Note: the PDK is modified. The flow below ran on IHP SG13G2 with a modified .lib file, in which the cells' delays, pin capacitances and power were randomly rescaled. The results are therefore not those of the original IHP SG13G2. The other PDK files (.lef, .gds, wire RC) are unchanged.

`src/rtl/silent_pkg.sv`:
```
// Shared types and defaults for the silent duty/phase smoothing sweep.
package silent_pkg;

  localparam int unsigned SILENT_WIDTH = 13;
  localparam int unsigned SILENT_DEPTH = 249;

  typedef enum logic [1:0] {
    IDLE  = 2'd0,
    SWEEP = 2'd1,
    DRAIN = 2'd2
  } state_e;

  typedef struct packed {
    logic [SILENT_WIDTH-1:0] duty;
    logic [SILENT_WIDTH-1:0] phase;
  } step_res_t;

endpackage

```
`src/rtl/silent_step_unit.sv`:
```
// One-stage step unit: moves duty linearly and phase circularly (mod cycle)
// one step toward target; bypass writes the target straight through.
module silent_step_unit
  import silent_pkg::*;
(
  input  logic                    clk_i,
  input  logic                    rst_i,
  input  logic                    en_i,
  input  logic                    enable_i,
  input  logic [SILENT_WIDTH-1:0] step_i,
  input  logic [SILENT_WIDTH-1:0] cycle_i,
  input  logic [SILENT_WIDTH-1:0] cur_duty_i,
  input  logic [SILENT_WIDTH-1:0] cur_phase_i,
  input  logic [SILENT_WIDTH-1:0] tgt_duty_i,
  input  logic [SILENT_WIDTH-1:0] tgt_phase_i,
  output step_res_t               res_o
);

  localparam int unsigned W  = SILENT_WIDTH;
  localparam int unsigned WE = SILENT_WIDTH + 1;

  logic [WE-1:0] d_diff, d_mag;
  logic [WE-1:0] f_dist, f_back, f_fwd, f_bwd;
  logic [W-1:0]  half_cycle;
  logic [W-1:0]  duty_c, phase_c;
  step_res_t     res_q;

  // Duty: signed difference, clamp the move to one step.
  always_comb begin
    duty_c = tgt_duty_i;
    d_diff = WE'(tgt_duty_i) - WE'(cur_duty_i);
    d_mag  = d_diff[W] ? (WE'(0) - d_diff) : d_diff;
    if (enable_i && (d_mag > WE'(step_i))) begin
      duty_c = d_diff[W] ? (cur_duty_i - step_i) : (cur_duty_i + step_i);
    end
  end

  // Phase: forward distance mod cycle, then take the shorter direction.
  always_comb begin
    phase_c    = tgt_phase_i;
    half_cycle = cycle_i >> 1;
    f_dist     = (tgt_phase_i >= cur_phase_i)
               ? (WE'(tgt_phase_i) - WE'(cur_phase_i))
               : (WE'(tgt_phase_i) + WE'(cycle_i) - WE'(cur_phase_i));
    f_back     = WE'(cycle_i) - f_dist;
    f_fwd      = WE'(cur_phase_i) + WE'(step_i);
    if (f_fwd >= WE'(cycle_i)) begin
      f_fwd = f_fwd - WE'(cycle_i);
    end
    f_bwd = (cur_phase_i >= step_i)
          ? (WE'(cur_phase_i) - WE'(step_i))
          : (WE'(cur_phase_i) + WE'(cycle_i) - WE'(step_i));
    if (enable_i && (f_dist != '0)) begin
      if (f_dist <= WE'(half_cycle)) begin
        if (f_dist > WE'(step_i)) phase_c = W'(f_fwd);
      end else if (f_back > WE'(step_i)) begin
        phase_c = W'(f_bwd);
      end
    end
  end

  always_ff @(posedge clk_i or posedge rst_i) begin
    if (rst_i) begin
      res_q <= '0;
    end else if (en_i) begin
      res_q <= '{duty: duty_c, phase: phase_c};
    end
  end

  assign res_o = res_q;

endmodule

```
`src/rtl/silent_step_scheduler.sv`:
```
// Per-period sweep over all transducers: read target/current, step once,
// write back two cycles later through the shared step unit.
module silent_step_scheduler
  import silent_pkg::*;
#(
  parameter int unsigned WIDTH = SILENT_WIDTH,
  parameter int unsigned DEPTH = SILENT_DEPTH,
  parameter int unsigned AW    = $clog2(DEPTH)
) (
  input  logic             CLK,
  input  logic             RST,
  input  logic             START,
  input  logic             ENABLE,
  input  logic [WIDTH-1:0] STEP,
  output logic             RD_EN,
  output logic [AW-1:0]    RD_ADDR,
  input  logic [WIDTH-1:0] TGT_DUTY,
  input  logic [WIDTH-1:0] TGT_PHASE,
  input  logic [WIDTH-1:0] CYCLE,
  input  logic [WIDTH-1:0] CUR_DUTY,
  input  logic [WIDTH-1:0] CUR_PHASE,
  output logic             WR_EN,
  output logic [AW-1:0]    WR_ADDR,
  output logic [WIDTH-1:0] WR_DUTY,
  output logic [WIDTH-1:0] WR_PHASE,
  output logic             BUSY,
  output logic             DONE,
  output logic             OVERRUN
);

  state_e           state_q, state_d;
  logic             start_q;
  logic             rd_en_q, rd_en_d;
  logic [AW-1:0]    rd_addr_q, rd_addr_d;
  logic             v1_q, wr_en_q;
  logic [AW-1:0]    a1_q, wr_addr_q;
  logic             busy_q, busy_d, done_q, done_d, overrun_q, overrun_d;
  logic [WIDTH-1:0] step_q, step_d;
  logic             enable_q, enable_d;
  logic             start_edge_c, last_rd_c, last_wr_c;
  step_res_t        res;

  assign start_edge_c = START & ~start_q;
  assign last_rd_c    = rd_en_q && (rd_addr_q == AW'(DEPTH - 1));
  assign last_wr_c    = wr_en_q && (wr_addr_q == AW'(DEPTH - 1));

  always_ff @(posedge CLK or posedge RST) begin
    if (RST) state_q <= IDLE;
    else     state_q <= state_d;
  end

  always_comb begin
    state_d = state_q;
    case (state_q)
      IDLE:    if (start_edge_c) state_d = SWEEP;
      SWEEP:   if (last_rd_c)    state_d = DRAIN;
      DRAIN:   if (last_wr_c)    state_d = IDLE;
      default:                   state_d = IDLE;
    endcase
  end

  // Read issue, sweep-start latching and status flags.
  always_comb begin
    rd_en_d   = 1'b0;
    rd_addr_d = rd_addr_q;
    step_d    = step_q;
    enable_d  = enable_q;
    busy_d    = (state_d != IDLE);
    done_d    = (state_q == DRAIN) && last_wr_c;
    overrun_d = overrun_q | (start_edge_c && (state_q != IDLE));
    case (state_q)
      IDLE: begin
        if (start_edge_c) begin
          rd_en_d   = 1'b1;
          rd_addr_d = '0;
          step_d    = STEP;
          enable_d  = ENABLE;
        end
      end
      SWEEP: begin
        if (!last_rd_c) begin
          rd_en_d   = 1'b1;
          rd_addr_d = rd_addr_q + AW'(1);
        end
      end
      default: ;
    endcase
  end

  always_ff @(posedge CLK or posedge RST) begin
    if (RST) begin
      start_q   <= 1'b0;
      rd_en_q   <= 1'b0;
      rd_addr_q <= '0;
      v1_q      <= 1'b0;
      a1_q      <= '0;
      wr_en_q   <= 1'b0;
      wr_addr_q <= '0;
      busy_q    <= 1'b0;
      done_q    <= 1'b0;
      overrun_q <= 1'b0;
      step_q    <= '0;
      enable_q  <= 1'b0;
    end else begin
      start_q   <= START;
      rd_en_q   <= rd_en_d;
      rd_addr_q <= rd_addr_d;
      v1_q      <= rd_en_q;
      a1_q      <= rd_addr_q;
      wr_en_q   <= v1_q;
      wr_addr_q <= a1_q;
      busy_q    <= busy_d;
      done_q    <= done_d;
      overrun_q <= overrun_d;
      step_q    <= step_d;
      enable_q  <= enable_d;
    end
  end

  silent_step_unit u_step (
    .clk_i       (CLK),
    .rst_i       (RST),
    .en_i        (v1_q),
    .enable_i    (enable_q),
    .step_i      (step_q),
    .cycle_i     (CYCLE),
    .cur_duty_i  (CUR_DUTY),
    .cur_phase_i (CUR_PHASE),
    .tgt_duty_i  (TGT_DUTY),
    .tgt_phase_i (TGT_PHASE),
    .res_o       (res)
  );

  assign RD_EN    = rd_en_q;
  assign RD_ADDR  = rd_addr_q;
  assign WR_EN    = wr_en_q;
  assign WR_ADDR  = wr_addr_q;
  assign WR_DUTY  = res.duty;
  assign WR_PHASE = res.phase;
  assign BUSY     = busy_q;
  assign DONE     = done_q;
  assign OVERRUN  = overrun_q;

endmodule

```
`config.mk`:
```
export PLATFORM = ihp-sg13g2
export DESIGN_NAME = silent_step_scheduler
export DESIGN_NICKNAME = d
export VERILOG_FILES = /design/src/rtl/silent_pkg.sv /design/src/rtl/silent_step_unit.sv /design/src/rtl/silent_step_scheduler.sv
export SDC_FILE = /design/constraint.sdc
export NUM_CORES = 1
export LEC_CHECK = 0
export BUFFER_PORTS_ARGS = -buffer_cell sg13g2_buf_2
export CAP_MARGIN = 20
export CELL_PAD_IN_SITES_DETAIL_PLACEMENT = 1
export CELL_PAD_IN_SITES_GLOBAL_PLACEMENT = 1
export CORE_AREA = 20 20 271 274
export DETAILED_ROUTE_END_ITERATION = 12
export DIE_AREA = 0 0 291 294
export HOLD_SLACK_MARGIN = 0.12
export LIB_FILES = /design/modified/sg13g2_stdcell_typ_1p20V_25C.lib
export PLACE_DENSITY_LB_ADDON = 0.15
export SKIP_CTS_REPAIR_TIMING = 1
export SKIP_LAST_GASP = 1
export SLEW_MARGIN = 25
export SYNTH_ARGS = -nofsm -noshare
export SYNTH_HDL_FRONTEND = slang
export SYNTH_SLANG_ARGS = --single-unit
```
`constraint.sdc`:
```
create_clock -name CLK -period 3.8 [get_ports CLK]
set_input_delay 0.19 -clock CLK [delete_from_list [all_inputs] [get_ports CLK]]
set_output_delay 0.19 -clock CLK [all_outputs]
set_load 0.05 [all_outputs]
```
`ihp-sg13g2_excerpts/config.mk`:
```
# Some lines of ihp-sg13g2/config.mk
# A value set with ?= is a default, which the design's own settings replace.
export DONT_USE_CELLS += \
sg13g2_lgcp_1 \
sg13g2_sighold \
sg13g2_slgcp_1 \
sg13g2_dfrbp_2
export IO_PLACER_V ?= Metal2
export IO_PLACER_H ?= Metal3
export MIN_ROUTING_LAYER    ?= Metal2
export MAX_ROUTING_LAYER    ?= Metal5
```
`ihp-sg13g2_excerpts/tech.lef`:
```
# Some lines of ihp-sg13g2/lef/sg13g2_tech.lef
LAYER Metal1
  TYPE ROUTING ;
  DIRECTION HORIZONTAL ;
  PITCH 0.42 ;
  WIDTH 0.16 ;
END Metal1
LAYER Metal2
  TYPE ROUTING ;
  DIRECTION VERTICAL ;
  PITCH 0.48 ;
  WIDTH 0.20 ;
END Metal2
LAYER Metal3
  TYPE ROUTING ;
  DIRECTION HORIZONTAL ;
  PITCH 0.42 ;
  WIDTH 0.20 ;
END Metal3
LAYER Metal4
  TYPE ROUTING ;
  DIRECTION VERTICAL ;
  PITCH 0.48 ;
  WIDTH 0.20 ;
END Metal4
LAYER Metal5
  TYPE ROUTING ;
  DIRECTION HORIZONTAL ;
  PITCH 0.42 ;
  WIDTH 0.20 ;
END Metal5
# Some lines of ihp-sg13g2/lef/sg13g2_stdcell.lef
SITE CoreSite
  CLASS CORE ;
  SIZE 0.48 BY 3.78 ;
END CoreSite
```
`ihp-sg13g2_excerpts/setRC.tcl`:
```
# Some lines of ihp-sg13g2/setRC.tcl
# kohm/um and pF/um, for estimates until the routed wires are extracted.
set_layer_rc -layer Metal2 -resistance 2.53519E-03 -capacitance 1.69121E-04
set_layer_rc -layer Metal3 -resistance 1.54329E-03 -capacitance 1.82832E-04
set_layer_rc -layer Metal4 -resistance 6.31424E-04 -capacitance 1.66454E-04
set_layer_rc -layer Metal5 -resistance 6.84051E-04 -capacitance 8.57431E-05
set_wire_rc -signal -resistance 2.07259E-03 -capacitance 1.73072E-04
set_wire_rc -clock -resistance 2.48603E-03 -capacitance 1.44812E-04
```
`ihp-sg13g2_excerpts/modified/cells.lib`:
```
/* modified .lib: these are not the original PDK's values */
/* Excerpt of the modified library that the flow read. Cells: for some kinds of gate, the type with
   the most instances after synthesis (run 1). Some cells of the worst setup path after synthesis
   (run 1) are included. Some of that path's arcs have their delay table, with only the index points
   near the path's slews and loads. Where several tables fit an arc's edges, the slowest sets its
   delay; tables that set no delay on this path are left out. The other tables are samples, cut to
   their first index points. Other cells, attributes and tables are omitted. */
/* /design/modified/sg13g2_stdcell_typ_1p20V_25C.lib (modified) */
library (sg13g2_stdcell_typ_1p20V_25C) {
  delay_model : table_lookup;
  capacitive_load_unit (1,pf);
  leakage_power_unit : "1pW";
  time_unit : "1ns";
  voltage_unit : "1V";
  nom_voltage : 1.2;
  power_lut_template (POWER_7x7ds1) {
    variable_1 : input_transition_time;
    variable_2 : total_output_net_capacitance;
  }
  lu_table_template (TIMING_DELAY_7x7ds1) {
    variable_1 : input_net_transition;
    variable_2 : total_output_net_capacitance;
  }
  power_lut_template (passive_POWER_7x1ds1) {
    variable_1 : input_transition_time;
  }
  cell (sg13g2_a21oi_1) {
    area : 9.072;
    cell_leakage_power : 120.201;
    pin (Y) {
      direction : "output";
      function : "!((A1*A2)+B1)";
    }
    pin (A1) {
      direction : "input";
      capacitance : 0.00346601;
      rise_capacitance : 0.00343381;
      fall_capacitance : 0.00349821;
    }
    pin (A2) {
      direction : "input";
      capacitance : 0.00350691;
      rise_capacitance : 0.00356019;
      fall_capacitance : 0.00345363;
    }
    pin (B1) {
      direction : "input";
      capacitance : 0.00331003;
      rise_capacitance : 0.00339112;
      fall_capacitance : 0.00322896;
    }
  }
  cell (sg13g2_a221oi_1) {
    area : 14.5152;
    pin (Y) {
      direction : "output";
      function : "!((A1*A2)+(B1*B2)+C1)";
      timing () {
        related_pin : "C1";
        timing_sense : negative_unate;
        timing_type : combinational;
        when : "(!A1 * !A2 * B1 * !B2)";
        cell_rise (TIMING_DELAY_7x7ds1) {
          index_1 ("0.0186, 0.0966");
          index_2 ("0.001, 0.0234, 0.039");
          values ( \
            "0.0730025, 0.273462, 0.410036", \
            "0.10708, 0.312216, 0.449388" \
          );
        }
      }
    }
    pin (A1) {
      direction : "input";
      capacitance : 0.00341153;
      rise_capacitance : 0.00338244;
      fall_capacitance : 0.00344063;
    }
    pin (A2) {
      direction : "input";
      capacitance : 0.00345284;
      rise_capacitance : 0.00350837;
      fall_capacitance : 0.00339732;
    }
    pin (B1) {
      direction : "input";
      capacitance : 0.00336321;
      rise_capacitance : 0.00335364;
      fall_capacitance : 0.00337278;
    }
    pin (B2) {
      direction : "input";
      capacitance : 0.00347368;
      rise_capacitance : 0.00354804;
      fall_capacitance : 0.00339933;
    }
    pin (C1) {
      direction : "input";
      capacitance : 0.00328429;
      rise_capacitance : 0.00337338;
      fall_capacitance : 0.00319519;
    }
  }
  cell (sg13g2_and2_1) {
    area : 9.072;
    cell_leakage_power : 77.0616;
    pin (X) {
      direction : "output";
      function : "(A*B)";
      timing () {
        related_pin : "B";
        timing_sense : positive_unate;
        timing_type : combinational;
        cell_rise (TIMING_DELAY_7x7ds1) {
          index_1 ("0.0966, 0.174, 0.3294");
          index_2 ("0.001, 0.0234");
          values ( \
            "0.13537, 0.227981", \
            "0.163404, 0.257608", \
            "0.203841, 0.301402" \
          );
        }
      }
    }
    pin (A) {
      direction : "input";
      capacitance : 0.00277139;
      rise_capacitance : 0.00277336;
      fall_capacitance : 0.00276941;
    }
    pin (B) {
      direction : "input";
      capacitance : 0.00276437;
      rise_capacitance : 0.00282256;
      fall_capacitance : 0.00270619;
    }
  }
  cell (sg13g2_buf_1) {
    area : 7.2576;
    cell_leakage_power : 104.801;
    pin (X) {
      direction : "output";
      function : "A";
    }
    pin (A) {
      direction : "input";
      capacitance : 0.00192388;
      rise_capacitance : 0.00194882;
      fall_capacitance : 0.00189894;
    }
  }
  cell (sg13g2_buf_4) {
    area : 14.5152;
    pin (X) {
      direction : "output";
      function : "A";
      timing () {
        related_pin : "A";
        timing_sense : positive_unate;
        timing_type : combinational;
        cell_rise (TIMING_DELAY_7x7ds1) {
          index_1 ("0.0186, 0.0966, 0.174, 0.3294");
          index_2 ("0.001, 0.0936, 0.156");
          values ( \
            "0.0616505, 0.127431, 0.16573", \
            "0.0979289, 0.164738, 0.202838", \
            "0.1236, 0.192561, 0.230513", \
            "0.161834, 0.235463, 0.272455" \
          );
        }
      }
    }
    pin (A) {
      direction : "input";
      capacitance : 0.00314683;
      rise_capacitance : 0.00328032;
      fall_capacitance : 0.00301334;
    }
  }
  cell (sg13g2_dfrbpq_1) {
    area : 48.9888;
    cell_leakage_power : 525.831;
    pin (Q) {
      direction : "output";
      function : "IQ";
      timing () {
        related_pin : "CLK";
        timing_sense : non_unate;
        timing_type : rising_edge;
        cell_rise (TIMING_DELAY_7x7ds1) {
          index_1 ("0.0186, 0.0966");
          index_2 ("0.001, 0.0234, 0.039");
          values ( \
            "0.190701, 0.270298, 0.323144", \
            "0.236537, 0.316836, 0.369823" \
          );
        }
      }
    }
    pin (CLK) {
      direction : "input";
      capacitance : 0.00252041;
      rise_capacitance : 0.00270211;
      fall_capacitance : 0.00230842;
      internal_power () {
        rise_power (passive_POWER_7x1ds1) {
          index_1 ("0.0186, 0.0966, 0.174");
          values ( \
            "0.00961072, 0.00927463, 0.0092976" \
          );
        }
      }
    }
    pin (D) {
      direction : "input";
      capacitance : 0.00129185;
      rise_capacitance : 0.00128267;
      fall_capacitance : 0.00130105;
    }
    pin (RESET_B) {
      direction : "input";
      capacitance : 0.00462886;
      rise_capacitance : 0.0046379;
      fall_capacitance : 0.00462133;
    }
    ff (IQ,IQN) {
      clear : "RESET_B'";
      clocked_on : "CLK";
      next_state : "D";
    }
  }
  cell (sg13g2_inv_1) {
    area : 5.4432;
    cell_leakage_power : 52.9227;
    pin (Y) {
      direction : "output";
      function : "!(A)";
      timing () {
        related_pin : "A";
        timing_sense : negative_unate;
        timing_type : combinational;
        cell_rise (TIMING_DELAY_7x7ds1) {
          index_1 ("0.0186, 0.0966");
          index_2 ("0.001, 0.0234");
          values ( \
            "0.027968, 0.11546", \
            "0.0541734, 0.173235" \
          );
        }
      }
    }
    pin (A) {
      direction : "input";
      capacitance : 0.00321154;
      rise_capacitance : 0.0032695;
      fall_capacitance : 0.0031536;
    }
  }
  cell (sg13g2_mux2_1) {
    area : 18.144;
    cell_leakage_power : 199.535;
    pin (X) {
      direction : "output";
      function : "(!S*A0)+(S*A1)";
      timing () {
        related_pin : "S";
        timing_sense : positive_unate;
        timing_type : combinational;
        when : "(!A0 * A1)";
        cell_fall (TIMING_DELAY_7x7ds1) {
          index_1 ("0.0186, 0.0966");
          index_2 ("0.001, 0.0234");
          values ( \
            "0.117972, 0.189772", \
            "0.151205, 0.223254" \
          );
        }
      }
    }
    pin (A0) {
      direction : "input";
      capacitance : 0.00322544;
      rise_capacitance : 0.00327469;
      fall_capacitance : 0.00317617;
    }
    pin (A1) {
      direction : "input";
      capacitance : 0.00334615;
      rise_capacitance : 0.0033952;
      fall_capacitance : 0.00329709;
    }
    pin (S) {
      direction : "input";
      capacitance : 0.00585836;
      rise_capacitance : 0.00591204;
      fall_capacitance : 0.00580467;
    }
  }
  cell (sg13g2_nand2_1) {
    area : 7.2576;
    cell_leakage_power : 47.1224;
    pin (Y) {
      direction : "output";
      function : "!(A*B)";
      timing () {
        related_pin : "A";
        timing_sense : negative_unate;
        timing_type : combinational;
        cell_rise (TIMING_DELAY_7x7ds1) {
          index_1 ("0.0186, 0.0966, 0.174");
          index_2 ("0.001, 0.0234, 0.039");
          values ( \
            "0.0283975, 0.108575, 0.16262", \
            "0.054632, 0.161891, 0.217864", \
            "0.0677241, 0.204135, 0.266792" \
          );
        }
      }
    }
    pin (A) {
      direction : "input";
      capacitance : 0.0026262;
      rise_capacitance : 0.00266415;
      fall_capacitance : 0.00258824;
    }
    pin (B) {
      direction : "input";
      capacitance : 0.00271009;
      rise_capacitance : 0.00281739;
      fall_capacitance : 0.00260278;
    }
  }
  cell (sg13g2_nor2_1) {
    area : 7.2576;
    cell_leakage_power : 77.9481;
    pin (Y) {
      direction : "output";
      function : "!(A+B)";
    }
    pin (A) {
      direction : "input";
      capacitance : 0.00331434;
      rise_capacitance : 0.00328328;
      fall_capacitance : 0.00334541;
    }
    pin (B) {
      direction : "input";
      capacitance : 0.00318178;
      rise_capacitance : 0.00326212;
      fall_capacitance : 0.00310142;
    }
  }
  cell (sg13g2_nor3_2) {
    area : 16.3296;
    pin (Y) {
      direction : "output";
      function : "!(A+B+C)";
      timing () {
        related_pin : "C";
        timing_sense : negative_unate;
        timing_type : combinational;
        cell_fall (TIMING_DELAY_7x7ds1) {
          index_1 ("0.0186, 0.0966, 0.174");
          index_2 ("0.001, 0.0468, 0.078");
          values ( \
            "0.0181901, 0.0622822, 0.090978", \
            "0.0360141, 0.100813, 0.131871", \
            "0.0451442, 0.129644, 0.166096" \
          );
        }
      }
    }
    pin (A) {
      direction : "input";
      capacitance : 0.00627806;
      rise_capacitance : 0.00620636;
      fall_capacitance : 0.00634976;
    }
    pin (B) {
      direction : "input";
      capacitance : 0.00626946;
      rise_capacitance : 0.00626766;
      fall_capacitance : 0.00627125;
    }
    pin (C) {
      direction : "input";
      capacitance : 0.00607332;
      rise_capacitance : 0.00626003;
      fall_capacitance : 0.00588659;
    }
  }
  cell (sg13g2_o21ai_1) {
    area : 9.072;
    cell_leakage_power : 132.972;
    pin (Y) {
      direction : "output";
      function : "!((A1+A2)*B1)";
      timing () {
        related_pin : "A1";
        timing_sense : negative_unate;
        timing_type : combinational;
        cell_fall (TIMING_DELAY_7x7ds1) {
          index_1 ("0.0186, 0.0966");
          index_2 ("0.001, 0.0234");
          values ( \
            "0.0403181, 0.123004", \
            "0.0636946, 0.153603" \
          );
        }
      }
      internal_power () {
        related_pin : "B1";
        rise_power (POWER_7x7ds1) {
          index_1 ("0.0186, 0.0966, 0.174");
          index_2 ("0.001, 0.0234");
          values ( \
            "0.00108747, 0.00141724", \
            "0.000988987, 0.00126568", \
            "0.0010842, 0.0011728" \
          );
        }
      }
    }
    pin (A1) {
      direction : "input";
      capacitance : 0.00421444;
      rise_capacitance : 0.00433023;
      fall_capacitance : 0.00409865;
    }
    pin (A2) {
      direction : "input";
      capacitance : 0.00417575;
      rise_capacitance : 0.00440942;
      fall_capacitance : 0.00394207;
    }
    pin (B1) {
      direction : "input";
      capacitance : 0.00401204;
      rise_capacitance : 0.00412453;
      fall_capacitance : 0.00389955;
    }
  }
  cell (sg13g2_or2_1) {
    area : 9.072;
    cell_leakage_power : 96.5118;
    pin (X) {
      direction : "output";
      function : "(A+B)";
    }
    pin (A) {
      direction : "input";
      capacitance : 0.00212313;
      rise_capacitance : 0.002115;
      fall_capacitance : 0.00213124;
    }
    pin (B) {
      direction : "input";
      capacitance : 0.00197552;
      rise_capacitance : 0.00202011;
      fall_capacitance : 0.00193093;
    }
  }
  cell (sg13g2_or4_1) {
    area : 14.5152;
    pin (X) {
      direction : "output";
      function : "(A+B+C+D)";
      timing () {
        related_pin : "B";
        timing_sense : positive_unate;
        timing_type : combinational;
        cell_fall (TIMING_DELAY_7x7ds1) {
          index_1 ("0.0186, 0.0966, 0.174");
          index_2 ("0.001, 0.0234, 0.039");
          values ( \
            "0.22303, 0.329957, 0.380679", \
            "0.255657, 0.362777, 0.413722", \
            "0.280018, 0.387889, 0.439122" \
          );
        }
      }
    }
    pin (A) {
      direction : "input";
      capacitance : 0.00222555;
      rise_capacitance : 0.00223688;
      fall_capacitance : 0.00221422;
    }
    pin (B) {
      direction : "input";
      capacitance : 0.00214755;
      rise_capacitance : 0.00217774;
      fall_capacitance : 0.00211737;
    }
    pin (C) {
      direction : "input";
      capacitance : 0.00211938;
      rise_capacitance : 0.00216322;
      fall_capacitance : 0.00207554;
    }
    pin (D) {
      direction : "input";
      capacitance : 0.00204877;
      rise_capacitance : 0.00213845;
      fall_capacitance : 0.00195909;
    }
  }
  cell (sg13g2_xnor2_1) {
    area : 14.5152;
    cell_leakage_power : 175.29;
    pin (Y) {
      direction : "output";
      function : "!(A^B)";
      internal_power () {
        related_pin : "B";
        rise_power (POWER_7x7ds1) {
          index_1 ("0.0186, 0.0966, 0.174");
          index_2 ("0.001, 0.0234, 0.039");
          values ( \
            "0.00668191, 0.00665414, 0.00650255", \
            "0.00639867, 0.0065311, 0.00649892", \
            "0.00640336, 0.00654281, 0.00649662" \
          );
        }
      }
    }
    pin (A) {
      direction : "input";
      capacitance : 0.00725211;
      rise_capacitance : 0.00729492;
      fall_capacitance : 0.00720929;
    }
    pin (B) {
      direction : "input";
      capacitance : 0.00656392;
      rise_capacitance : 0.0065914;
      fall_capacitance : 0.00653644;
    }
  }
  cell (sg13g2_xor2_1) {
    area : 14.5152;
    pin (X) {
      direction : "output";
      function : "(A^B)";
      timing () {
        related_pin : "B";
        timing_sense : positive_unate;
        timing_type : combinational;
        when : "!A";
        cell_rise (TIMING_DELAY_7x7ds1) {
          index_1 ("0.0186, 0.0966");
          index_2 ("0.0234, 0.039, 0.0648");
          values ( \
            "0.180979, 0.260073, 0.391912", \
            "0.210784, 0.290549, 0.422722" \
          );
        }
      }
    }
    pin (A) {
      direction : "input";
      capacitance : 0.0074114;
      rise_capacitance : 0.00749961;
      fall_capacitance : 0.00732318;
    }
    pin (B) {
      direction : "input";
      capacitance : 0.00662494;
      rise_capacitance : 0.00672963;
      fall_capacitance : 0.00652024;
    }
  }
}
```
Results with the modified .lib:
# Cells and area after synthesis (run 1), for the excerpt's cell types
# synth_cell_usage
cell_type	count	area_um2
nor2_1	229	1662.0
o21ai_1	227	2059.3
nand2_1	216	1567.6
buf_1	184	1335.4
a21oi_1	181	1642.0
xnor2_1	143	2075.7
a221oi_1	83	1204.8
inv_1	76	413.7
dfrbpq_1	72	3527.2
mux2_1	61	1106.8
buf_4	50	725.8
and2_1	49	444.5
xor2_1	42	609.6
or2_1	35	317.5
or4_1	24	348.4
nor3_2	3	49.0
other types (26)	756	8391.8
all cells	2431	27481.1

# Cell delays on the worst setup path before layout (run 1)
# OpenSTA, ideal clock, no wires.
# synth_launch
path_type	input-to-reg
input_arrival_ns	0.1900
# synth_arcs
cell_type	pins	edges	input_slew_ns	fanout	load_pF	arc_delay_ns
buf_8	A -> X	rise -> rise	0.0000	5	0.0178	0.0465
xor2_1	B -> X	rise -> rise	0.0188	5	0.0258	0.1931
mux2_2	S -> X	rise -> fall	0.2119	1	0.0030	0.2458
a21o_1	B1 -> X	fall -> fall	0.0400	1	0.0032	0.1264
a221oi_1	C1 -> Y	fall -> rise	0.0340	1	0.0033	0.1002
buf_4	A -> X	rise -> rise	0.1336	5	0.0216	0.1253
o21ai_1	A1 -> Y	rise -> fall	0.0378	1	0.0072	0.0693
buf_8	A -> X	fall -> fall	0.0547	10	0.0473	0.0841
a221oi_1	B2 -> Y	fall -> rise	0.0297	1	0.0033	0.1582
buf_4	A -> X	rise -> rise	0.1334	7	0.0216	0.1252
a21oi_1	B1 -> Y	rise -> fall	0.0378	2	0.0054	0.0468
or4_1	B -> X	fall -> fall	0.0669	1	0.0022	0.2489
(+6 left out)	-	-	-	-	-	-
buf_1	A -> X	fall -> fall	0.0385	4	0.0133	0.0796
nor3_1	A -> Y	fall -> rise	0.0440	2	0.0079	0.1218
a221oi_1	A2 -> Y	rise -> fall	0.1228	1	0.0022	0.1225
buf_2	A -> X	fall -> fall	0.0862	4	0.0185	0.1012
mux2_1	S -> X	fall -> fall	0.0372	1	0.0034	0.1336
a221oi_1	A2 -> Y	fall -> rise	0.0410	2	0.0062	0.2086
and2_1	B -> X	rise -> rise	0.1765	1	0.0033	0.1736
buf_4	A -> X	rise -> rise	0.0418	3	0.0146	0.0822
nor3_2	C -> Y	rise -> fall	0.0287	5	0.0201	0.0400
or4_1	A -> X	fall -> fall	0.0519	1	0.0033	0.2541
a22oi_1	B1 -> Y	fall -> rise	0.0531	1	0.0036	0.1031
a21oi_1	A2 -> Y	rise -> fall	0.0896	1	0.0013	0.0856
# synth_capture
arrival_ns	3.9742
t_required_ns	3.6346
path_slack_ns	-0.3395

Results with the modified .lib:
==> flow_summary.json, run 1 <==
{
  "cts_tree": "done",
  "cts_root_buf": "buf_8",
  "slowest_delay_ns": 0.29,
  "synth_area_sq_um": 27500,
  "yosysMostFrequentCell": "nor2_1",
  "io_pins": 129,
  "die_h_um": 294,
  "area.sequential_sq_um": 3530,
  "min_to": "step_q[11]",
  "wl_per_cell_um": 28.0,
  "via_per_inst": 6.43,
  "port_buffers": 128,
  "ys_ff_latch": 72,
  "arrival_ns": 4.58,
  "fmaxAchievable_mhz": 221,
  "leakage_nw": 1390,
  "ys_warn_count": 1,
  "multi_input_area_sq_um": 20400,
  "numClockSinks": 72,
  "grt_max_degree": 9,
  "dp_hpwl_um": 74500,
  "p_per_area_nw_per_um2": 116,
  "fill_cells": 5108,
  "synth_area_leader_cell": "dfrbpq_1",
  "drc": 0,
  "holdWs_ns": 0.164,
  "grt_pass1_vias": 20100,
  "ys_seq_area_frac": 0.128,
  "drv_fanout": 0,
  "hold_violations": 0,
  "yosysUniqueCellTypes": 42,
  "synth.area.top_cells": "dfrbpq_1 13%, xnor2_1 7.6%, o21ai_1 7.5%, nor2_1 6.0%, a21oi_1 6.0%",
  "fin_crit_sh": 1.19,
  "cp-start-kind": "input port",
  "insertion_delay_ns": 0.23,
  "synth_commonest_cells": "229 x nor2_1, 227 x o21ai_1, 216 x nand2_1",
  "dr_total_vias": 20600,
  "synth.avg_cell_area_sq_um": 11.3,
  "max-slew-margin-rel": 0.858,
  "status": "complete, but fails checks",
  "ant_nets": 0,
  "row_count": 66,
  "reg2reg_depth": 30,
  "postLayoutCellArea_sq_um": 33700,
  "drv_slew": 0,
  "clk_path_buf_depth": 3,
  "place_ws_ns": -0.928,
  "die_area_sq_um": 85600,
  "clkTransAtPathRegs_ns": 0.02,
  "drive_gt1_frac": 0.137,
  "track_usage": 0.133,
  "htreeDepth": 4,
  "whs_path_depth": 2,
  "dr.pass1.iters": 5,
  "initial_core_util": 0.440,
  "area_delta_synth_final_pct": 22.5,
  "skew_ns": 0.00746,
  "synthFlopType": "dfrbpq_1",
  "r2r_start": "step_q[1]",
  "endpoint_kind": "flop",
  "antenna_found_initial": 0,
  "min_path_type": "in2reg",
  "slowest_stage": "a221oi_1",
  "drt_iter0_markers": 1535,
  "violations": "negative setup slack",
  "period_needed_ns": 4.52,
  "grt_pass1_wl_um": 137000,
  "required_ns": 3.85,
  "r2r-end": "u_step.res_o[12]",
  "hp-start": "STEP[11]",
  "gp_congestion": 0.518,
  "tap_cells": 0,
  "ir_worst_vdd_mv": 2.65,
  "syn_inst": 2431,
  "rsz0062_at_grt": "yes",
  "grt-ovfl-total": 0,
  "drv_cap": 0,
  "worst_pin_slew_ns": 0.355,
  "die_x_um": 291,
  "core_area_sq_um": 62500,
  "cts_inserted_buffers": 25,
  "setup_viol": 13,
  "p_total_mw": 3.89,
  "place_area_sq_um": 31700,
  "post-synth-top-area-fraction": 0.128,
  "crit_type": "in2reg",
  "wirelength_um": 89800,
  "rrSetupSlack_ns": -0.64,
  "worst_slack_ns": -0.724,
  "diodes": 0,
  "worstPathMaxFanout": 6,
  "fin_nets": 3277,
  "syn-num-nets": 2513
}
[power breakdown]
group / total (mW) / internal (mW) / switching (mW)
combinational: 2.11 / 0.802 / 1.30
clock: 0.893 / 0.612 / 0.280
sequential: 0.893 / 0.884 / 0.00942
[metrics by stage]
step,setup TNS [ns],utilization,std cells
after floorplan,-1.69,-,2431
after global placement,-8.63,0.507,3080
after detailed placement,-11.96,0.507,3080
after CTS,-8.47,0.521,3113
after global routing,-12.44,0.538,3201
final,-8.53,0.538,3201
[registers in the layout, indices dropped and copies added, names as in the netlist, 8 cells and up]
| name | count |
|---|---|
| a1_q | 8 |
| u_step.res_o | 26 |
| RD_ADDR | 8 |
| step_q | 13 |
| WR_ADDR | 8 |
[cells in the final DEF (no fill, tap or decap), types with 13 or more instances in the layout]
master,netlist,routed
buf_1,184,750
buf_2,51,293
o21ai_1,227,227
nor2_1,229,227
nand2_1,216,210
a21oi_1,181,167
xnor2_1,143,143
nand3_1,121,121
nor3_1,107,104
a221oi_1,83,83
inv_1,76,76
dfrbpq_1,72,70
mux2_1,61,60
nor2b_1,58,57
nand2b_1,55,53
a21o_1,53,52
nand4_1,48,48
and2_1,49,45
a22oi_1,43,43
xor2_1,42,42
nor4_1,48,40
or2_1,35,34
or3_1,27,27
a21oi_2,10,24
nand3b_1,24,24
or4_1,24,24
and3_1,26,23
buf_8,26,21
nor4_2,8,16
inv_2,14,14
and4_1,16,13
[routing by layer]
layer / GRT usage / wire length (um) / up-vias
Metal1: - / - / 10000
Metal2: 0.347 / 46900 / 9701
Metal3: 0.197 / 37400 / 818
Metal4: 0.00669 / 5450 / 2
Metal5: 0 / 1 / -
[final cells by class]
class,count,area share
multi-input combinational,1954,0.606
timing repair buffer,1052,0.249
sequential,72,0.105
clock buffer,33,0.0249
inverter,90,0.0153
[critical path: cells and delay by family]
| family | cells | cell delay, ns |
|---|---|---|
| AOI/OAI and AO/OA | 13 | 1.96 |
| and+or+nand+nor | 8 | 1.47 |
| buffers and inverters | 10 | 0.94 |
[kinds of logic (layout without fill, tap and decap cells)]
group	count (synthesis)	after routing	synth area share
and+or+nand+nor	1106	1106	0.366
AOI/OAI and AO/OA	597	597	0.225
buffers and inverters	405	1175	0.138
xor gates and xnor gates	185	185	0.0977
DFF	72	72	0.128
muxes	66	66	0.0439
[worst max-delay path by stage]
stage	from	to	depth (start not counted)	slack [ns]
after CTS	TGT_PHASE[0]	u_step.res_o[1]	29	-0.77
after global placement	CYCLE[0]	u_step.res_o[1]	29	-0.70
after detailed placement	TGT_PHASE[0]	u_step.res_o[1]	29	-0.93
after global routing	TGT_PHASE[0]	u_step.res_o[11]	33	-1.00
final	TGT_PHASE[0]	u_step.res_o[1]	31	-0.72
after floorplan	CUR_PHASE[3]	u_step.res_o[12]	29	-0.25
Note: power is estimated with default switching activity, not from simulation.
==> run 2, diff against run 1 <==
--- a/config.mk
+++ b/config.mk
@@ -5,7 +5,7 @@
 export SDC_FILE = /design/constraint.sdc
 export NUM_CORES = 1
 export LEC_CHECK = 0
-export BUFFER_PORTS_ARGS = -buffer_cell sg13g2_buf_2
+export BUFFER_PORTS_ARGS = -buffer_cell sg13g2_buf_4
 export CAP_MARGIN = 20
 export CELL_PAD_IN_SITES_DETAIL_PLACEMENT = 1
 export CELL_PAD_IN_SITES_GLOBAL_PLACEMENT = 1
Results with the modified .lib:
==> run 2 against run 1 <==
  * Largest cell class unchanged
  * Sequential share of layout area is 0.32 points lower
  * Final cell count is 0.50% higher
  * The flow still finishes with violations (negative setup slack)
  * Non-clock buffer count is 16 higher
  * First-iteration DRC count is 0.46% lower
  * Sequential power hardly changed
  * Wire length is 0.67% higher
==> flow_summary.json, run 2 (synthesis gave the netlist of run 1 again) <==
{
  "gp_congestion": 0.538,
  "dr_total_vias": 20600,
  "whs_path_depth": 2,
  "postLayoutCellArea_sq_um": 34700,
  "insertion_delay_ns": 0.23,
  "path_delay_family": "simple AND/OR/NAND/NOR gates",
  "period_needed_ns": 4.35,
  "dp_hpwl_um": 74400,
  "hold_violations": 0,
  "setup_tns_ns": -5.61,
  "grt_max_degree": 9,
  "worst_slack_ns": -0.547,
  "endpoint_kind": "flop",
  "grt_pass1_wl_um": 135000,
  "worstPathMaxFanout": 8,
  "mostFrequentLayoutCells": "748 x buf_1, 227 x o21ai_1, 226 x nor2_1",
  "grt_pass1_vias": 19800,
  "cts_inserted_buffers": 25,
  "final_common_cell": "buf_1",
  "crit_path_start": "TGT_PHASE[5]",
  "wirelength_um": 90400,
  "required_ns": 3.88,
  "numClockSinks": 72,
  "die_area_sq_um": 85600,
  "grt-ovfl-total": 0,
  "skew_ns": 0.00598,
  "clkTransAtPathRegs_ns": 0.03,
  "die_h_um": 294,
  "place_inst": 3076,
  "fin_crit_sh": 1.14,
  "row_count": 66,
  "fill_cells": 5046,
  "p_total_mw": 3.98,
  "initial_core_util": 0.440,
  "min_path_type": "in2reg",
  "worst_pin_slew_ns": 0.351,
  "drc": 0,
  "wl_per_cell_um": 28.1,
  "drv_cap": 0,
  "p_per_area_nw_per_um2": 115,
  "max-slew-margin-rel": 0.860,
  "slowest_delay_ns": 0.28,
  "drv_fanout": 0,
  "drt_iter0_markers": 1528,
  "reg2reg_depth": 27,
  "port_buffers": 128,
  "cts_root_buf": "buf_8",
  "cts_tree": "done",
  "slowest_stage": "and4_2",
  "rsz0062_at_grt": "yes",
  "arrival_ns": 4.42,
  "drive_gt1_frac": 0.145,
  "finalNonFillerCells": 3217,
  "via_per_inst": 6.40,
  "ir_worst_vdd_mv": 3.46,
  "track_usage": 0.131,
  "violations": "negative setup slack",
  "largest_reg_flops": 26,
  "fin_nets": 3293,
  "cp.depth": 33,
  "ant_nets": 0,
  "path_buf_inv": 14,
  "fmaxAchievable_mhz": 230,
  "area_delta_synth_final_pct": 26.2,
  "core_area_sq_um": 62500,
  "die_x_um": 291,
  "tap_cells": 0,
  "dr.pass1.iters": 5,
  "status": "complete, but fails checks",
  "r2r_start": "step_q[1]",
  "critPathMostFrequentCell": "buf_1",
  "cp-start-kind": "input port",
  "clk_path_buf_depth": 3,
  "drv_slew": 0,
  "setup_viol": 13,
  "diodes": 0,
  "antenna_found_initial": 0,
  "io_pins": 129,
  "crit_type": "in2reg",
  "place_ws_ns": -0.811,
  "hp-start": "STEP[12]",
  "htreeDepth": 4,
  "leakage_nw": 1350,
  "place_area_sq_um": 32400
}
## run 2: cell types whose count changed in the layout (fill, tap and decap cells not counted), sizes merged
cell  delta
buf     +16
## run 2: stage by stage
step           hold WS, ns  utilization
2_1_floorplan        0.225            -
3_3_place_gp         0.226        0.518
3_5_place_dp         0.226        0.518
4_1_cts             0.0400        0.531
5_1_grt              0.153        0.555
6_report             0.174        0.555
## run 2: final cells by class
class                           count  area, sq um  area share
Multi-Input combinational cell   1954        20500       0.590
Clock buffer                       33          836      0.0241
Timing Repair Buffer             1068         9340       0.269
Sequential cell                    72         3530       0.102
Inverter                           90          526      0.0152
## run 2: routing by layer
metal	vias up	global-route usage	wire length, um
Metal5	-	0	43
Metal4	6	0.00771	6130
Metal3	832	0.192	37000
Metal2	9668	0.339	47200
Metal1	10100	-	-
## run 2: worst paths after layout
| path | to | slack (ns) |
|---|---|---|
| worst max-delay path | u_step.res_o[2] | -0.55 |
| worst min-delay path | step_q[12] | 0.17 |
| worst max register to register | u_step.res_o[12] | -0.52 |
| worst min register to register | WR_ADDR[0] | 0.23 |
| max in group asynchronous | step_q[3] | 2.48 |
| min in group asynchronous | u_step.res_o[24] | 0.32 |
## run 2: power by group
group	total, mW	switching [mW]	internal, mW
clock	0.891	0.277	0.612
sequential	0.895	0.0106	0.884
combinational	2.19	1.33	0.862
==> run 3, diff against run 2 <==
--- a/config.mk
+++ b/config.mk
@@ -8,10 +8,10 @@
 export BUFFER_PORTS_ARGS = -buffer_cell sg13g2_buf_4
 export CAP_MARGIN = 20
 export CELL_PAD_IN_SITES_DETAIL_PLACEMENT = 1
-export CELL_PAD_IN_SITES_GLOBAL_PLACEMENT = 1
-export CORE_AREA = 20 20 271 274
+export CELL_PAD_IN_SITES_GLOBAL_PLACEMENT = 2
+export CORE_AREA = 20 20 302 305
 export DETAILED_ROUTE_END_ITERATION = 12
-export DIE_AREA = 0 0 291 294
+export DIE_AREA = 0 0 322 325
 export HOLD_SLACK_MARGIN = 0.12
 export LIB_FILES = /design/modified/sg13g2_stdcell_typ_1p20V_25C.lib
 export PLACE_DENSITY_LB_ADDON = 0.15
Results with the modified .lib:
==> run 3 against run 2 <==
  * The flow finishes with violations (max-fanout violations, negative setup slack)
  * Largest cell class unchanged
  * Clock power is essentially flat
  * Highest routed layer unchanged
  * Critical path depth is the same
  * Sequential power about the same
  * Setup slack better by 0.039 ns
  * Design area fell by 0.41%
  * Non-clock buffer count is 3 lower
  * Worst hold slack improved by 0.049 ns
  * Via count shrank 2.3%
  * Maximum frequency grew 0.90%
  * Global-route usage decreased by 2.0 points
  * Register-to-register slack gained 0.06 ns
  * Critical endpoint is now u_step.res_o[12]
==> flow_summary.json, run 3 (synthesis gave the netlist of run 1 again) <==
{
  "grt_max_degree": 17,
  "status": "complete, but fails checks",
  "drv_cap": 0,
  "drt-metal2-wl_um": 48900,
  "rsz0062_at_grt": "yes",
  "endpoint_kind": "flop",
  "worst_slack_ns": -0.508,
  "numClockSinks": 72,
  "min_path_type": "in2reg",
  "track_usage": 0.111,
  "dr_total_vias": 20100,
  "clkTransAtPathRegs_ns": 0.02,
  "drv_fanout": 1,
  "via_per_inst": 6.28,
  "cp-start-kind": "input port",
  "grt_pass1_wl_um": 138000,
  "largest_reg_flops": 26,
  "fin_crit_sh": 1.13,
  "hold_violations": 0,
  "row_count": 74,
  "initial_core_util": 0.349,
  "fmaxAchievable_mhz": 232,
  "leakage_nw": 2260,
  "area_delta_synth_final_pct": 25.7,
  "cts_inserted_buffers": 17,
  "violations": "max-fanout violations, negative setup slack",
  "grt_pass1_vias": 20100,
  "gp_congestion": 0.525,
  "wl_metal3_um": 39500,
  "critPathMostFrequentCell": "a221oi_1",
  "dr.pass1.iters": 4,
  "htreeDepth": 4,
  "final_common_cell": "buf_1",
  "p_total_mw": 3.90,
  "ir_worst_vdd_mv": 2.13,
  "dp_hpwl_um": 78000,
  "fill_cells": 6272,
  "cts_tree": "done",
  "setup_viol": 13,
  "slowest_stage": "and4_2",
  "tap_cells": 0,
  "port_buffers": 128,
  "arrival_ns": 4.32,
  "worst_pin_slew_ns": 0.359,
  "required_ns": 3.81,
  "p_per_area_nw_per_um2": 113,
  "slowest_delay_ns": 0.27,
  "ant_nets": 0,
  "crit_type": "in2reg",
  "die_area_sq_um": 105000,
  "drt_iter0_markers": 1209,
  "area.sequential_sq_um": 3530,
  "postLayoutCellArea_sq_um": 34500,
  "antenna_found_initial": 0,
  "period_needed_ns": 4.31,
  "die_h_um": 325,
  "worstPathMaxFanout": 6,
  "holdWs_ns": 0.222,
  "core_area_sq_um": 78800,
  "clk_path_buf_depth": 2,
  "max-slew-margin-rel": 0.857,
  "place_inst": 3088,
  "insertion_delay_ns": 0.18,
  "wl_per_cell_um": 28.8,
  "mostFrequentLayoutCells": "769 x buf_1, 227 x o21ai_1, 225 x nor2_1",
  "io_pins": 129,
  "die_x_um": 322,
  "drive_gt1_frac": 0.137,
  "grt-ovfl-total": 0,
  "drc": 0,
  "skew_ns": 0.00977,
  "diodes": 0,
  "fin_nets": 3282,
  "cts_root_buf": "buf_16",
  "finalNonFillerCells": 3206,
  "drv_slew": 0,
  "wl_metal4_um": 3840,
  "wirelength_um": 92300,
  "multi_input_area_sq_um": 20500,
  "place_area_sq_um": 32500
}
-- run 3: metrics by stage --
stage	setup WS (ns)	util	setup TNS, ns
CTS	-0.721	0.423	-8.23
floorplan	-0.251	-	-1.69
global placement	-0.648	0.412	-8.41
finish	-0.508	0.438	-5.91
global route	-0.872	0.438	-10.38
detailed placement	-0.898	0.412	-11.60
-- run 3: layout make-up --
class / instances / share of cell area
Multi-Input combinational cell: 1954 / 0.593
Clock buffer: 25 / 0.0244
Inverter: 90 / 0.0151
Timing Repair Buffer: 1065 / 0.265
Sequential cell: 72 / 0.102
-- run 3: per-layer routing --
| layer | track usage | part of all wire | up-vias |
|---|---|---|---|
| Metal1 | - | - | 10100 |
| Metal2 | 0.278 | 0.53 | 9491 |
| Metal4 | 0.00350 | 0.042 | 4 |
| Metal5 | 0 | 0.000043 | - |
| Metal3 | 0.172 | 0.43 | 554 |
-- run 3: final timing paths --
path / start / end / slack (ns) / cells after the start
min in group asynchronous: RST / v1_q / 0.49 / 2
max in group asynchronous: RST / step_q[4] / 2.65 / 5
max: CUR_PHASE[0] / u_step.res_o[12] / -0.51 / 33
max reg2reg: step_q[0] / u_step.res_o[1] / -0.46 / 30
min reg2reg: a1_q[2] / WR_ADDR[2] / 0.23 / 0
min: STEP[1] / step_q[1] / 0.22 / 2
-- run 3: critical path, delay by kind of cell --
| kind | cells | cell delay [ns] |
|---|---|---|
| AND/OR/NAND/NOR | 8 | 1.15 |
| multiplexers | 1 | 0.18 |
| buffers and inverters | 12 | 1.17 |
| AO/OA/AOI/OAI | 12 | 1.65 |
-- run 3: where the power goes --
group	internal [mW]	switching, mW	total, mW
logic	0.810	1.30	2.11
registers	0.884	0.0108	0.895
clock network	0.624	0.267	0.893
total	2.32	1.58	3.90
